File: config.mk
export PLATFORM = asap7
export DESIGN_NAME = fetch_unit_flat
export DESIGN_NICKNAME = d
export VERILOG_FILES = /design/src/rtl/fetch_unit_if.sv /design/src/rtl/fetch_unit.sv /design/src/flat_wrapper.sv
export SDC_FILE = /design/constraint.sdc
export NUM_CORES = 1
export LEC_CHECK = 0
export BUFFER_PORTS_ARGS = -buffer_cell BUFx3_ASAP7_75t_R
export CORE_MARGIN = 1
export CORE_UTILIZATION = 55
export CORNER = TC
export DETAILED_ROUTE_END_ITERATION = 12
export GPL_TIMING_DRIVEN = 0
export PLACE_DENSITY = 0.87
export SLEW_MARGIN = 20
export SYNTH_ARGS = -nofsm -noshare
export SYNTH_HDL_FRONTEND = slang
export SYNTH_SLANG_ARGS = --single-unit
export TNS_END_PERCENT = 100
File: constraint.sdc
# times in ps, capacitances in fF
create_clock -name clk -period 1290 [get_ports clk]
set_input_delay 193.5 -clock clk [delete_from_list [all_inputs] [get_ports clk]]
set_output_delay 193.5 -clock clk [all_outputs]
set_load 5 [all_outputs]
File: src/rtl/fetch_unit_if.sv
// Instruction-memory read port between the fetch unit and its memory.
// One request is held until the memory acknowledges with a data word.
interface fetch_unit_if;
  logic        imem_req;
  logic [31:0] imem_addr;
  logic        imem_ack;
  logic [31:0] imem_rdata;

  modport master (
    output imem_req,
    output imem_addr,
    input  imem_ack,
    input  imem_rdata
  );

  modport slave (
    input  imem_req,
    input  imem_addr,
    output imem_ack,
    output imem_rdata
  );
endinterface

File: src/rtl/fetch_unit.sv
// Two-state instruction fetch unit: fetch a word, present it to the decoder for one
// cycle, then compute the next PC (sequential, branch, jump, register or exception).
module fetch_unit #(
  parameter logic [31:0] RESET_PC   = 32'h0000_3000,
  parameter logic [31:0] EXC_VECTOR = 32'h0000_4180
) (
  input  logic                clk,
  input  logic                rstn,
  fetch_unit_if.master        imem,
  output logic [31:0]         instr,
  output logic                nop,
  input  logic [2:0]          npc_op,
  input  logic [31:0]         rs_data,
  output logic [31:0]         pc_out,
  output logic [31:0]         pc_plus4,
  output logic [31:0]         epc,
  output logic                exc
);

  localparam logic [2:0] NpcPlus4  = 3'd0;
  localparam logic [2:0] NpcBranch = 3'd1;
  localparam logic [2:0] NpcJump   = 3'd2;
  localparam logic [2:0] NpcJr     = 3'd3;

  typedef enum logic [0:0] {S_FETCH, S_EXEC} state_e;

  state_e      state_q, state_d;
  logic [31:0] pc_q, pc_d;
  logic [31:0] instr_q, instr_d;
  logic [31:0] epc_q, epc_d;
  logic        exc_q, exc_d;
  logic        take_exc;
  logic [31:0] br_offset;

  assign pc_plus4  = pc_q + 32'd4;
  assign br_offset = {{14{instr_q[15]}}, instr_q[15:0], 2'b00};

  always_comb begin
    state_d  = state_q;
    pc_d     = pc_q;
    instr_d  = instr_q;
    epc_d    = epc_q;
    exc_d    = 1'b0;
    take_exc = 1'b0;
    case (state_q)
      S_FETCH: begin
        if (imem.imem_ack) begin
          instr_d = imem.imem_rdata;
          state_d = S_EXEC;
        end
      end
      S_EXEC: begin
        state_d = S_FETCH;
        case (npc_op)
          NpcPlus4:  pc_d = pc_plus4;
          NpcBranch: pc_d = pc_plus4 + br_offset;
          NpcJump:   pc_d = {pc_plus4[31:28], instr_q[25:0], 2'b00};
          NpcJr: begin
            if (rs_data[1:0] != 2'b00) begin
              take_exc = 1'b1;
            end else begin
              pc_d = rs_data;
            end
          end
          // EXCEPT and the reserved encodings all trap
          default:   take_exc = 1'b1;
        endcase
        if (take_exc) begin
          epc_d = pc_q;
          pc_d  = EXC_VECTOR;
          exc_d = 1'b1;
        end
      end
      default: state_d = S_FETCH;
    endcase
  end

  always_ff @(posedge clk) begin
    if (!rstn) begin
      state_q <= S_FETCH;
      pc_q    <= RESET_PC;
      instr_q <= 32'd0;
      epc_q   <= 32'd0;
      exc_q   <= 1'b0;
    end else begin
      state_q <= state_d;
      pc_q    <= pc_d;
      instr_q <= instr_d;
      epc_q   <= epc_d;
      exc_q   <= exc_d;
    end
  end

  // Gate with rstn so no request is issued while reset is held
  assign imem.imem_req  = rstn && (state_q == S_FETCH);
  assign imem.imem_addr = pc_q;
  assign nop            = !rstn || (state_q != S_EXEC);
  assign instr          = instr_q;
  assign pc_out         = pc_q;
  assign epc            = epc_q;
  assign exc            = exc_q;

endmodule

File: src/flat_wrapper.sv
// flat-port wrapper written by rule: the top's interface ports become plain ports
module fetch_unit_flat 
#(
  parameter logic [31:0] RESET_PC   = 32'h0000_3000,
  parameter logic [31:0] EXC_VECTOR = 32'h0000_4180
)
  (clk, rstn, instr, nop, npc_op, rs_data, pc_out, pc_plus4, epc, exc, imem_imem_req, imem_imem_addr, imem_imem_ack, imem_imem_rdata);
  fetch_unit_if imem_i ();
  input  logic clk;
  input  logic rstn;
  output logic [31:0] instr;
  output logic nop;
  input  logic [2:0] npc_op;
  input  logic [31:0] rs_data;
  output logic [31:0] pc_out;
  output logic [31:0] pc_plus4;
  output logic [31:0] epc;
  output logic exc;
  output wire logic [$bits(imem_i.imem_req)-1:0] imem_imem_req;
  output wire logic [$bits(imem_i.imem_addr)-1:0] imem_imem_addr;
  input wire logic [$bits(imem_i.imem_ack)-1:0] imem_imem_ack;
  input wire logic [$bits(imem_i.imem_rdata)-1:0] imem_imem_rdata;
  assign imem_imem_req = imem_i.imem_req;
  assign imem_imem_addr = imem_i.imem_addr;
  assign imem_i.imem_ack = imem_imem_ack;
  assign imem_i.imem_rdata = imem_imem_rdata;
  fetch_unit #(.RESET_PC(RESET_PC), .EXC_VECTOR(EXC_VECTOR)) u_core (.clk(clk), .rstn(rstn), .imem(imem_i), .instr(instr), .nop(nop), .npc_op(npc_op), .rs_data(rs_data), .pc_out(pc_out), .pc_plus4(pc_plus4), .epc(epc), .exc(exc));
endmodule
* Word level (Yosys, flattened, before mapping)
Cells that the tools add are included.
Word-level totals: bits in registers 98, latch bits 0, RAM bits 0, ROM bits 0, input bits 70, output and inout port bits 163, logic and storage cells 32, memories kept 0
Cells by class: add/subtract/negate cells 2, $mul 0, div/mod/pow operators 0, magnitude comparators 0, equality and inequality tests 4, shifts and indexed selects 0, mux-type cells 9, bitwise gates (word level) 1, reduce and logical (&&, ||, !) cells 11
Operators by type and width (number):
- $pmux 32 s4 | 1
- $mux 32 | 2
- $add 32x3->32 const B | 1
- $add 32x32->32 | 1
- $eq 3x2->1 const B | 2
- $reduce_and 2->1 | 3
- $reduce_bool 5->1 | 1
- $mux 1 | 4
- $pmux 1 s2 | 2
- $eq 3x1->1 const B | 1
- $logic_not 3->1 | 1
- $ne 3x3->1 const B | 1
- $reduce_and 3->1 | 1
- $reduce_or 3->1 | 1
- $reduce_bool 2->1 | 1
- $logic_and 1x1->1 | 1
- $logic_not 1->1 | 1
- $logic_or 1x1->1 | 1
- $not 1->1 | 1

* Depth between registers and ports, before layout
Gate-level depths: netlist (run 1).
word-level depth 6, depth in mapped cells 15, gate-level depth less buffers 14

* Worst setup path after synthesis (run 1)
OpenSTA, ideal clock, no wires.
kind register to register, from register u_core.pc_q[2], in the netlist u_core.imem.imem_addr[2], to register u_core.pc_q[30], in the netlist u_core.imem.imem_addr[30], setup time 20.7 ps, arrival 548.1 ps, path slack 721.2 ps, stages on the path, launching flop included 15, path buffers 1, period minus slack after synthesis 568.8 ps, path through DFFHQNx1 -> BUFx2 -> XOR2x2 -> FAx1 -> OA221x2 -> OR3x1 -> AO22x1 -> OA21x2 -> OR3x1 -> AND4x1 -> OR4x1 -> NAND2x1 -> AO32x1 -> AO211x2 -> AO32x1
On the way: word-level cells in the longest chain between the ends 4
RTL lines:
- from (decl) | line fetch_unit.sv:28 | logic [31:0] pc_q, pc_d;
- from (signal assigned) | line fetch_unit.sv:87 | pc_q <= pc_d;
- $add 32x3->32 | line fetch_unit.sv:35 | assign pc_plus4 = pc_q + 32'd4;
- net pc_plus4[3] | line flat_wrapper.sv:16 | output logic [31:0] pc_plus4;
- $add 32x32->32 | line fetch_unit.sv:56 | NpcBranch: pc_d = pc_plus4 + br_offset;
- $pmux 32 s4 | line fetch_unit.sv:54 | case (npc_op)
- $mux 32 | line fetch_unit.sv:68 | if (take_exc) begin
The timed path passes the listed nets, and every way through them passes these cells. A chain may end at the register's enable or synchronous reset.

* Worst setup path in the final report (run 1)
from register u_core.pc_q[3], in the netlist u_core.imem.imem_addr[3], to output pc_plus4[31]
On the way: word-level cells in the longest chain between the ends 1
RTL lines (line):
- $add 32x3->32 | fetch_unit.sv:35
- to (decl) | flat_wrapper.sv:16
No other way between the ends.

==> summary.txt, run 1 <==
Outcome
  – Status: finished, final reports clean

Synthesis
  – FFs w/ async S/R, synth: 0%
  – Seq/Total Area, Yosys: 23.9%
  – Yosys warnings: 1
  – Distinct cells, synth: 45
  – Mapped Cells: 961
  – Post-synth top flop: DFFHQNx1
  – Post-synth top area cell: DFFHQNx1
  – Flop and latch count out of synthesis: 94
  – Synth top cells by count: INVx1, BUFx2, DFFHQNx1
  – Mapped cell area: 115 um2
  – Share of the synthesized area in the top cell type: 23.9%
  – Most instantiated library cell after synthesis: INVx1
  – Area contributors post-synth: DFFHQNx1, XNOR2x2, OA211x2, BUFx2, NAND2x1
  – Synth Area per Inst: 0.119 um2

Clock tree
  – Cts hold-fix bufs: 0
  – Cts repair resizes: 0
  – CTS sink count: 94
  – CTS tree: built
  – CTS H-tree depth: 3
  – CTS Buf Count: 9
  – Root Driver: BUFx4
  – Skew-Pair Late Insertion Delay: 72 ps
  – Clock tree buffer depth: 2
  – CTS clk-pin slew, worst paths: 35 ps
  – Setup fix buffers added after clock tree synthesis: 0

GRT
  – Grt M4 use: 5.83%
  – Largest net degree at the start of global routing: 18
  – Grt M3 use: 29.6%
  – Vias in the first global route: 9492
  – Total grt overflow: 0
  – Gr busiest metal: M2
  – GRT Total Usage: 14.8%
  – M2 usage: 32.4%
  – First-pass GRT wire length: 4980 um

Critical path
  – Worst Setup End Kind: output pin
  – CP startpoint kind: flip-flop
  – Worst path cell trace: BUFx6f, OR4x1, BUFx6f, OR3x1, BUFx3, OR4x1, OR3x1, NOR2x1, XNOR2x2, BUFx3
  – Largest delay contributor family on the critical path: simple AND/OR/NAND/NOR gates
  – Buf/Inv on CP: 4
  – Crit path required time: 1097 ps
  – Slowest cell on the critical path: DFFHQNx1
  – Setup CP Type: flip-flop to output pin
  – Worst Path Max Fanout: 10
  – Arrival @ worst endpoint: 504 ps
  – Max incr delay on CP: 63 ps

Drt
  – Initial DRC count: 289
  – Routed Antenna Nets: 0
  – Vias per cell: 8.02
  – Total wire length: 3380 um
  – Remaining DRCs: 0
  – TritonRoute pass-1 iters: 4
  – Routed via count: 10.5k
  – Routed wire per std cell: 2.57 um

Cells and area
  – FILL cells: 1137
  – Share of layout cells above drive strength 1: 51.1%
  – Post-route cell area: 140 um2
  – Final core utilization: 68.0%
  – Synth-to-layout area growth: 22.1%
  – Final nets: 1275
  – Ant diodes: 0

Floorplan
  – Cell Rows: 53
  – Core ar.: 206 um2
  – Initial Utilization: 55.7%
  – Die W: 16.4 um
  – IO Pins: 233
  – Die area: 270 um2
  – Die Height: 16.4 um

Timing
  – Minimum hold slack: 75.1 ps
  – RSZ-0062 raised after global routing: false
  – Slew HR: 62.5%
  – Achievable Freq: 1.43 GHz
  – Final worst slack: 592 ps
  – Total Neg Setup Slack: 0 ps
  – Worst Max-Slew Pin Slew: 120 ps
  – Max-slew violation count: 0
  – Worst Skew: 7.68 ps
  – # setup viols final: 0
  – Final Hold Viols: 0
  – Post-layout min period: 698 ps
  – Final Cycle Share: 54.1%

Pwr
  – Power density over cell area: 1660 nW/um2
  – Pleak: 146 nW
  – Worst VDD drop: 0.000891 V

Place
  – Post-place setup slack: 683 ps
  – Placed cell area: 138 um2
  – Port Buffers: 224
  – GP Congestion: 0.600
  – Detailed-placement wirelength estimate: 2660 um

Min path
  – Worst hold-check path type: flip-flop to flip-flop

Run
  – Max-Cap Viols: 0
==> registers in the layout (all words and copies together) (netlist names) <==
register / flops
u_core.epc: 30
u_core.imem.imem_addr: 30
u_core.state_q: 1
u_core.instr: 32
u_core.exc: 1
==> final cells by class <==
type / instances / area (um2) / share of cell area (%)
repair buffers: 224 / 19.6 / 14.0
well taps: 106 / 3.09 / 2.21
plain buffers: 110 / 8.37 / 5.98
multi-input cells: 640 / 73.6 / 52.6
tie cells: 8 / 0.350 / 0.250
flip-flops and latches: 94 / 27.4 / 19.6
inverters: 116 / 5.13 / 3.67
clock buffers: 10 / 1.36 / 0.969
clock inverters: 6 / 1.01 / 0.719
==> report_power, final <==
| group | total (mW) | internal (mW) | switching (mW) |
|---|---|---|---|
| logic | 0.0790 | 0.0359 | 0.0430 |
| registers | 0.0949 | 0.0913 | 0.00355 |
| clock network | 0.0581 | 0.0232 | 0.0349 |
==> per-stage QoR <==
stage,power [mW],std cells
2_1_floorplan,0.156,968
3_3_place_gp,0.176,1298
3_5_place_dp,0.177,1298
4_1_cts,0.231,1314
5_1_grt,0.237,1314
6_report,0.232,1314
==> worst paths after layout <==
check | from | endpoint | slack (ps) | cells after the start
worst max-delay path | u_core.imem.imem_addr[3] | pc_plus4[31] | 592 | 10
worst min-delay path | u_core.epc[13] | u_core.epc[13] | 75 | 2
worst max register to register | u_core.imem.imem_addr[2] | u_core.imem.imem_addr[25] | 708 | 13
worst min register to register | u_core.epc[13] | u_core.epc[13] | 75 | 2
==> layer usage <==
layer	wire length (um)	vias to the layer above
M5	168	2
M3	1580	1043
M6	0	2
M1	-	3826
M7	0	-
M4	590	181
M2	1040	5490
==> cells by family after synthesis <==
group,count (synthesis),synth area share [%]
buf+inv,226,11.8
simple gates,275,22.9
other cells,1,0.0382
compound gates,290,30.8
fa+ha+maj,6,0.815
flops,94,23.9
xor+xnor,69,9.71
==> worst reg2reg max path: cells and delay by family (launching register included) <==
family	cells	stage delay, ps
compound gates	7	218
xor+xnor	2	77
fa+ha+maj	3	167
buf+inv	1	44
flops	1	75
==> placed cells by master (no fill, tap or decap), types with 38 or more instances in the layout <==
cell type | synthesis | final
BUFx3 | 4 | 228
INVx1 | 112 | 112
BUFx2 | 102 | 102
DFFHQNx1 | 94 | 94
NAND2x1 | 81 | 81
OA211x2 | 75 | 75
XNOR2x2 | 59 | 59
AO21x1 | 51 | 51
OA21x2 | 39 | 39
OR3x1 | 38 | 38
Power figures use the tool's default switching activity.
==> inputs of run 2 (changes only) <==
ABC_AREA = 1   (was default)
clock period = 720 ps   (was 1290 ps; I/O delays follow)
==> run 2 against run 1 <==
Effect of this change:
- global-route usage fell by 1.3 points
- setup slack worse by 400 ps
- routed wire length fell by 5.3%
- total power rose by 70%
- first-iteration DRC count down 33%
- design area increased by 3.7%
- register-to-register slack lost 490 ps
- clock-buffer cell count up 2
- flip-flop and latch count unchanged
- worst hold slack worse by 22 ps
- sequential share of layout area shrank 0.70 points
- area after synthesis grew 5.3%
- critical path type unchanged
==> summary.txt, run 2 <==
Outcome
  – Status: finished, final reports clean

Synthesis
  – Mapped cell area: 121 um2
  – Seq/Total Area, Yosys: 22.7%
  – Distinct cells, synth: 39
  – FFs w/ async S/R, synth: 0%
  – Post-synth top area cell: DFFHQNx1
  – Mapped Cells: 1050
  – Most instantiated library cell after synthesis: INVx1
  – Flop and latch count out of synthesis: 94
  – Synth Area per Inst: 0.115 um2
  – Area contributors post-synth: DFFHQNx1, NAND2x1, NOR2x1, OA21x2, OAI21x1
  – Synth top cells by count: INVx1, NAND2x1, DFFHQNx1
  – Share of the synthesized area in the top cell type: 22.7%
  – Post-synth top flop: DFFHQNx1
  – Yosys warnings: 1

Min path
  – Hold Crit Depth: 2
  – Hold EP: u_core.state_q
  – Hold Crit Start: imem_imem_ack
  – Worst hold-check path type: primary input to flip-flop

Drt
  – Routed wire per std cell: 2.28 um
  – Total wire length: 3200 um
  – Initial DRC count: 195
  – DRT M2 WL: 1110 um
  – Routed via count: 10.2k
  – TritonRoute pass-1 iters: 4
  – Routed Antenna Nets: 0
  – M4 wire len: 440 um
  – Vias per cell: 7.29
  – Remaining DRCs: 0
  – Routed wl M3: 1520 um

Cells and area
  – Final nets: 1364
  – Seq. cell area: 27.4 um2
  – Commonest cells after routing, fill and taps aside: BUFx3, INVx1, NAND2x1
  – Ant diodes: 0
  – Final core utilization: 67.5%
  – Commonest non-fill, non-tap cell in the layout: BUFx3
  – Area of the multi-input gates: 79.2 um2
  – FILL cells: 1212
  – Share of layout cells above drive strength 1: 42.9%
  – Synth-to-layout area growth: 20.3%
  – Max reg flops: 32

Critical path
  – Reg-to-reg setup timing slack: 218 ps
  – Worst Path Max Fanout: 8
  – Max incr delay on CP: 75 ps
  – Worst R2R Path Depth: 16
  – CP startpoint kind: flip-flop
  – Arrival @ worst endpoint: 417 ps
  – Worst Setup End Kind: output pin
  – RR Endpoint: u_core.imem.imem_addr[29]
  – Buf/Inv on CP: 1
  – Crit path required time: 612 ps
  – Slowest cell on the critical path: DFFHQNx1
  – Worst path cell trace: NOR2x1, NAND2x2, NOR2x2, NAND2x2, NOR2x1, AND2x4, XOR2x2, BUFx3
  – Largest delay contributor family on the critical path: simple AND/OR/NAND/NOR gates
  – Setup CP Type: flip-flop to output pin
  – R2r startpoint: u_core.imem.imem_addr[4]

Timing
  – Slew HR: 62.9%
  – Worst Max-Slew Pin Slew: 119 ps
  – Worst Skew: 5.56 ps
  – Post-layout min period: 525 ps
  – RSZ-0062 raised after global routing: false
  – Final Hold Viols: 0
  – Final Cycle Share: 73.0%
  – Max-slew violation count: 0
  – Achievable Freq: 1.90 GHz
  – Total Neg Setup Slack: 0 ps
  – # setup viols final: 0

Clock tree
  – Root Driver: BUFx4
  – Setup fix buffers added after clock tree synthesis: 0
  – CTS clk-pin slew, worst paths: 31 ps
  – CTS H-tree depth: 3
  – CTS Buf Count: 9
  – Skew-Pair Late Insertion Delay: 68 ps
  – Cts hold-fix bufs: 0
  – Clock tree buffer depth: 2
  – CTS tree: built
  – CTS sink count: 94
  – Cts repair resizes: 0

Pwr
  – Total power: 0.394 mW
  – Power density over cell area: 2720 nW/um2
  – Pleak: 144 nW
  – Worst VDD drop: 0.00112 V

Floorplan
  – Initial Utilization: 56.1%
  – Core ar.: 215 um2
  – Die Height: 16.8 um
  – IO Pins: 233
  – Die W: 16.8 um
  – Die area: 282 um2
  – Cell Rows: 54

GRT
  – Vias in the first global route: 9272
  – GRT Total Usage: 13.5%
  – First-pass GRT wire length: 4820 um
  – Largest net degree at the start of global routing: 15
  – Total grt overflow: 0

Run
  – Max-Cap Viols: 0

Place
  – GP Congestion: 0.634
  – Detailed-placement wirelength estimate: 2700 um
  – Port Buffers: 224
[run 2: changes by cell type in the layout (fill, tap and decap cells not counted), moves of 42 or more]
| cell | before | now |
|---|---|---|
| AOI21x1 | 13 | 61 |
| INVx1 | 112 | 158 |
| NAND2x1 | 81 | 137 |
| NOR2x1 | 34 | 88 |
| OA211x2 | 75 | 33 |
| OAI21x1 | 20 | 62 |
| XNOR2x2 | 59 | 5 |
[run 2: cell families (layout without fill, tap and decap cells)]
family          count (synthesis)  after routing  synth area share [%]
fa+ha+maj                       6              6                 0.774
buf+inv                       252            491                  11.5
other cells                     1              8                0.0363
compound gates                318            318                  30.8
simple gates                  328            328                  27.3
xor+xnor                       51             51                  6.82
flops                          94             94                  22.7
[run 2: how the worst max path moves through the flow]
stage                                  start                         to  slack [ps]  cells past startpoint
detailed placement  u_core.imem.imem_addr[4]  u_core.imem.imem_addr[29]         229                     16
CTS                 u_core.imem.imem_addr[4]               pc_plus4[31]         199                      8
finish              u_core.imem.imem_addr[4]               pc_plus4[31]         195                      8
floorplan           u_core.imem.imem_addr[2]  u_core.imem.imem_addr[28]         237                     17
global placement    u_core.imem.imem_addr[4]  u_core.imem.imem_addr[29]         232                     16
global route        u_core.imem.imem_addr[6]               pc_plus4[29]         184                      9
[run 2: area by class of cell]
type | count | area share [%]
clock buffer | 12 | 0.814
tap | 108 | 2.17
clock inverter | 3 | 0.171
inverter | 165 | 5.05
timing repair buffer | 224 | 13.5
multi-input combinational | 703 | 54.6
buffer | 87 | 4.51
tie | 8 | 0.241
sequential | 94 | 18.9
[run 2: worst register-to-register path, stage delays in order, from the launching register on]
cell      delay (ps)
DFFHQNx1          75
NOR2x1            33
NAND2x2           42
NOR2x2            47
NAND3x2           51
NAND2x2           20
NAND2x1           25
XOR2x2            37
NAND2x1           26
NOR2x2            21
NAND2x1           16
NOR2x1            19
OAI21x1           18
NAND2x1           15
AOI21x1           16
AOI21x1           16
OAI21x1           13
[run 2: layer usage]
metal  global-route usage, %  vias to the layer above  part of all wire [%]
M1                         -                     3855                     -
M2                      30.4                     5391                    35
M3                      27.2                      834                    47
M4                      4.41                      156                    14
M5                      3.82                        0                   4.1
M6                         0                        0                     0
M7                         0                        -                     0
[run 2: per-stage QoR]
step / instance area (um2) / hold WS (ps) / setup slack (ps) / instances
2_1_floorplan: 121 / 60.4 / 237 / 1057
3_3_place_gp: 144 / 62.7 / 232 / 1389
3_5_place_dp: 144 / 63.1 / 229 / 1389
4_1_cts: 145 / 53.0 / 199 / 1404
5_1_grt: 145 / 50.2 / 184 / 1404
6_report: 145 / 53.6 / 195 / 1404
[run 2: report_power, final]
group	total (mW)	switching (mW)	internal [mW]	leakage [nW]
Sequential	0.171	0.00676	0.164	21.0
Clock	0.0845	0.0545	0.0299	1.63
Combinational	0.139	0.0805	0.0581	122
==> inputs of run 3 (changes only) <==
clock period = 509 ps   (was 720 ps; I/O delays follow)
==> run 3 against run 2 <==
Effect of this change:
- clock power is 42% higher
- clock skew up 0.060 ps
- global-route usage unchanged
- flip-flop and latch count stayed put
- routed wire length is essentially flat
- design area increased by 0.17%
- first-iteration DRC count shrank 16%
- via count fell by 0.58%
- non-clock buffer count increased by 2
- worst hold slack got worse by 31 ps
- cell count grew 0.14%
- critical endpoint is now u_core.imem.imem_addr[28]
- largest cell class unchanged
==> summary.txt, run 3 (same netlist as run 2, synthesis figures left out) <==
Outcome
  – Status: finished, final reports clean

Clock tree
  – CTS tree: built
  – Root Driver: BUFx4
  – CTS H-tree depth: 3
  – CTS clk-pin slew, worst paths: 32 ps
  – Skew-Pair Late Insertion Delay: 68 ps
  – CTS sink count: 94
  – CTS Buf Count: 9
  – Clock tree buffer depth: 2

Drt
  – Routed wire per std cell: 2.28 um
  – Total wire length: 3200 um
  – Routed via count: 10.2k
  – Initial DRC count: 163
  – Remaining DRCs: 0
  – Routed wl M3: 1520 um
  – M4 wire len: 445 um
  – TritonRoute pass-1 iters: 4
  – Routed Antenna Nets: 0
  – Vias per cell: 7.24
  – DRT M2 WL: 1110 um

Pwr
  – Pleak: 145 nW
  – Worst VDD drop: 0.00159 V
  – Power density over cell area: 3840 nW/um2

Critical path
  – Most used cell, CP: OAI21x1
  – R2r startpoint: u_core.imem.imem_addr[2]
  – Worst path cell trace: BUFx6f, NOR2x2, NAND2x2, NOR2x2, BUFx6f, XOR2x2, XOR2x2, AOI21x1, INVx2, OAI21x1, OAI21x1, NOR2x1, NAND2x1, NAND3x1, INVx1, NAND2x1, AOI21x1, OAI21x1
  – Setup CP Type: flip-flop to flip-flop
  – Slowest cell on the critical path: DFFHQNx1
  – Reg-to-reg setup timing slack: 12 ps
  – Arrival @ worst endpoint: 552 ps
  – Worst Setup SP: u_core.imem.imem_addr[2]
  – Max incr delay on CP: 63 ps
  – Worst Path Max Fanout: 8
  – Worst Setup End Kind: flip-flop
  – CP startpoint kind: flip-flop
  – Crit path required time: 564 ps

Timing
  – Slew HR: 62.5%
  – Final Cycle Share: 97.7%
  – # setup viols final: 0
  – Post-layout min period: 497 ps
  – Worst Max-Slew Pin Slew: 120 ps
  – Worst Skew: 5.63 ps
  – Achievable Freq: 2.01 GHz
  – Max-slew violation count: 0
  – Final Hold Viols: 0
  – RSZ-0062 raised after global routing: false
  – Total Neg Setup Slack: 0 ps
  – Final worst slack: 11.6 ps

Place
  – Port Buffers: 224
  – Detailed-placement wirelength estimate: 2700 um
  – Placed cell area: 144 um2
  – GP Congestion: 0.634
  – Post-place setup slack: 17.6 ps

Min path
  – Hold Crit Start: imem_imem_ack
  – Worst hold-check path type: primary input to flip-flop

Cells and area
  – Final core utilization: 67.6%
  – Synth-to-layout area growth: 20.5%
  – Ant diodes: 0
  – Area of the multi-input gates: 79.2 um2
  – Max reg flops: 32
  – Seq. cell area: 27.4 um2
  – Commonest non-fill, non-tap cell in the layout: BUFx3
  – Share of layout cells above drive strength 1: 43.1%
  – Post-route cell area: 145 um2
  – Commonest cells after routing, fill and taps aside: BUFx3, INVx1, NAND2x1
  – Final nets: 1366
  – FILL cells: 1206

GRT
  – Vias in the first global route: 9272
  – First-pass GRT wire length: 4820 um
  – Total grt overflow: 0
  – GRT Total Usage: 13.5%
  – Largest net degree at the start of global routing: 15

Floorplan
  – Cell Rows: 54
  – Die W: 16.8 um
  – IO Pins: 233
  – Die area: 282 um2
  – Initial Utilization: 56.1%
  – Die Height: 16.8 um
  – Core ar.: 215 um2

Run
  – Max-Cap Viols: 0
[run 3: worst max-delay path, delay by kind of cell (launching register included)]
kind	cells	cell delay, ps
xor+xnor	2	74
compound gates	5	88
simple gates	7	170
flops	1	63
buf+inv	4	81
[run 3: area by class of cell]
cell class	instances	share of cell area, %
sequential	94	18.9
clock inverter	3	0.171
multi-input combinational	703	54.5
inverter	165	5.04
tap	108	2.17
timing repair buffer	226	13.7
buffer	87	4.51
tie	8	0.241
clock buffer	12	0.813
[run 3: through the flow]
stage,power (mW),std cells,hold slack [ps]
4_1_cts,0.556,1404,21.4
6_report,0.557,1406,22.5
3_3_place_gp,0.444,1389,62.7
3_5_place_dp,0.446,1389,63.1
5_1_grt,0.570,1406,18.6
2_1_floorplan,0.393,1057,60.4
[run 3: per-layer routing]
metal | global-route usage [%] | share of wire [%]
M6 | 0 | 0
M4 | 4.41 | 14
M2 | 30.4 | 35
M3 | 27.2 | 48
M5 | 3.82 | 4.0
M7 | 0 | 0
[run 3: worst paths after layout]
| check | endpoint | cells past startpoint |
|---|---|---|
| worst max-delay path | u_core.imem.imem_addr[28] | 18 |
| worst min register to register | u_core.imem.imem_addr[11] | 1 |
| worst min-delay path | u_core.state_q | 2 |
| worst max register to register | u_core.imem.imem_addr[28] | 18 |
[run 3: where the power goes]
part           leakage [nW]  switching, mW  internal [mW]  total (mW)
logic                   122          0.114         0.0822       0.196
registers              21.0        0.00954          0.232       0.241
clock network          1.63         0.0772         0.0424       0.120
total                   145          0.201          0.356       0.557
[run 3: what timing repair did]
| action | 4_1_cts | 5_1_grt |
|---|---|---|
| resized for setup | 0 | 1 |
| hold buffers | 0 | 0 |
| hold endpoints to repair | 0 | 0 |
| endpoints found under the setup margin | 0 | 5 |
| setup buffers | 0 | 2 |
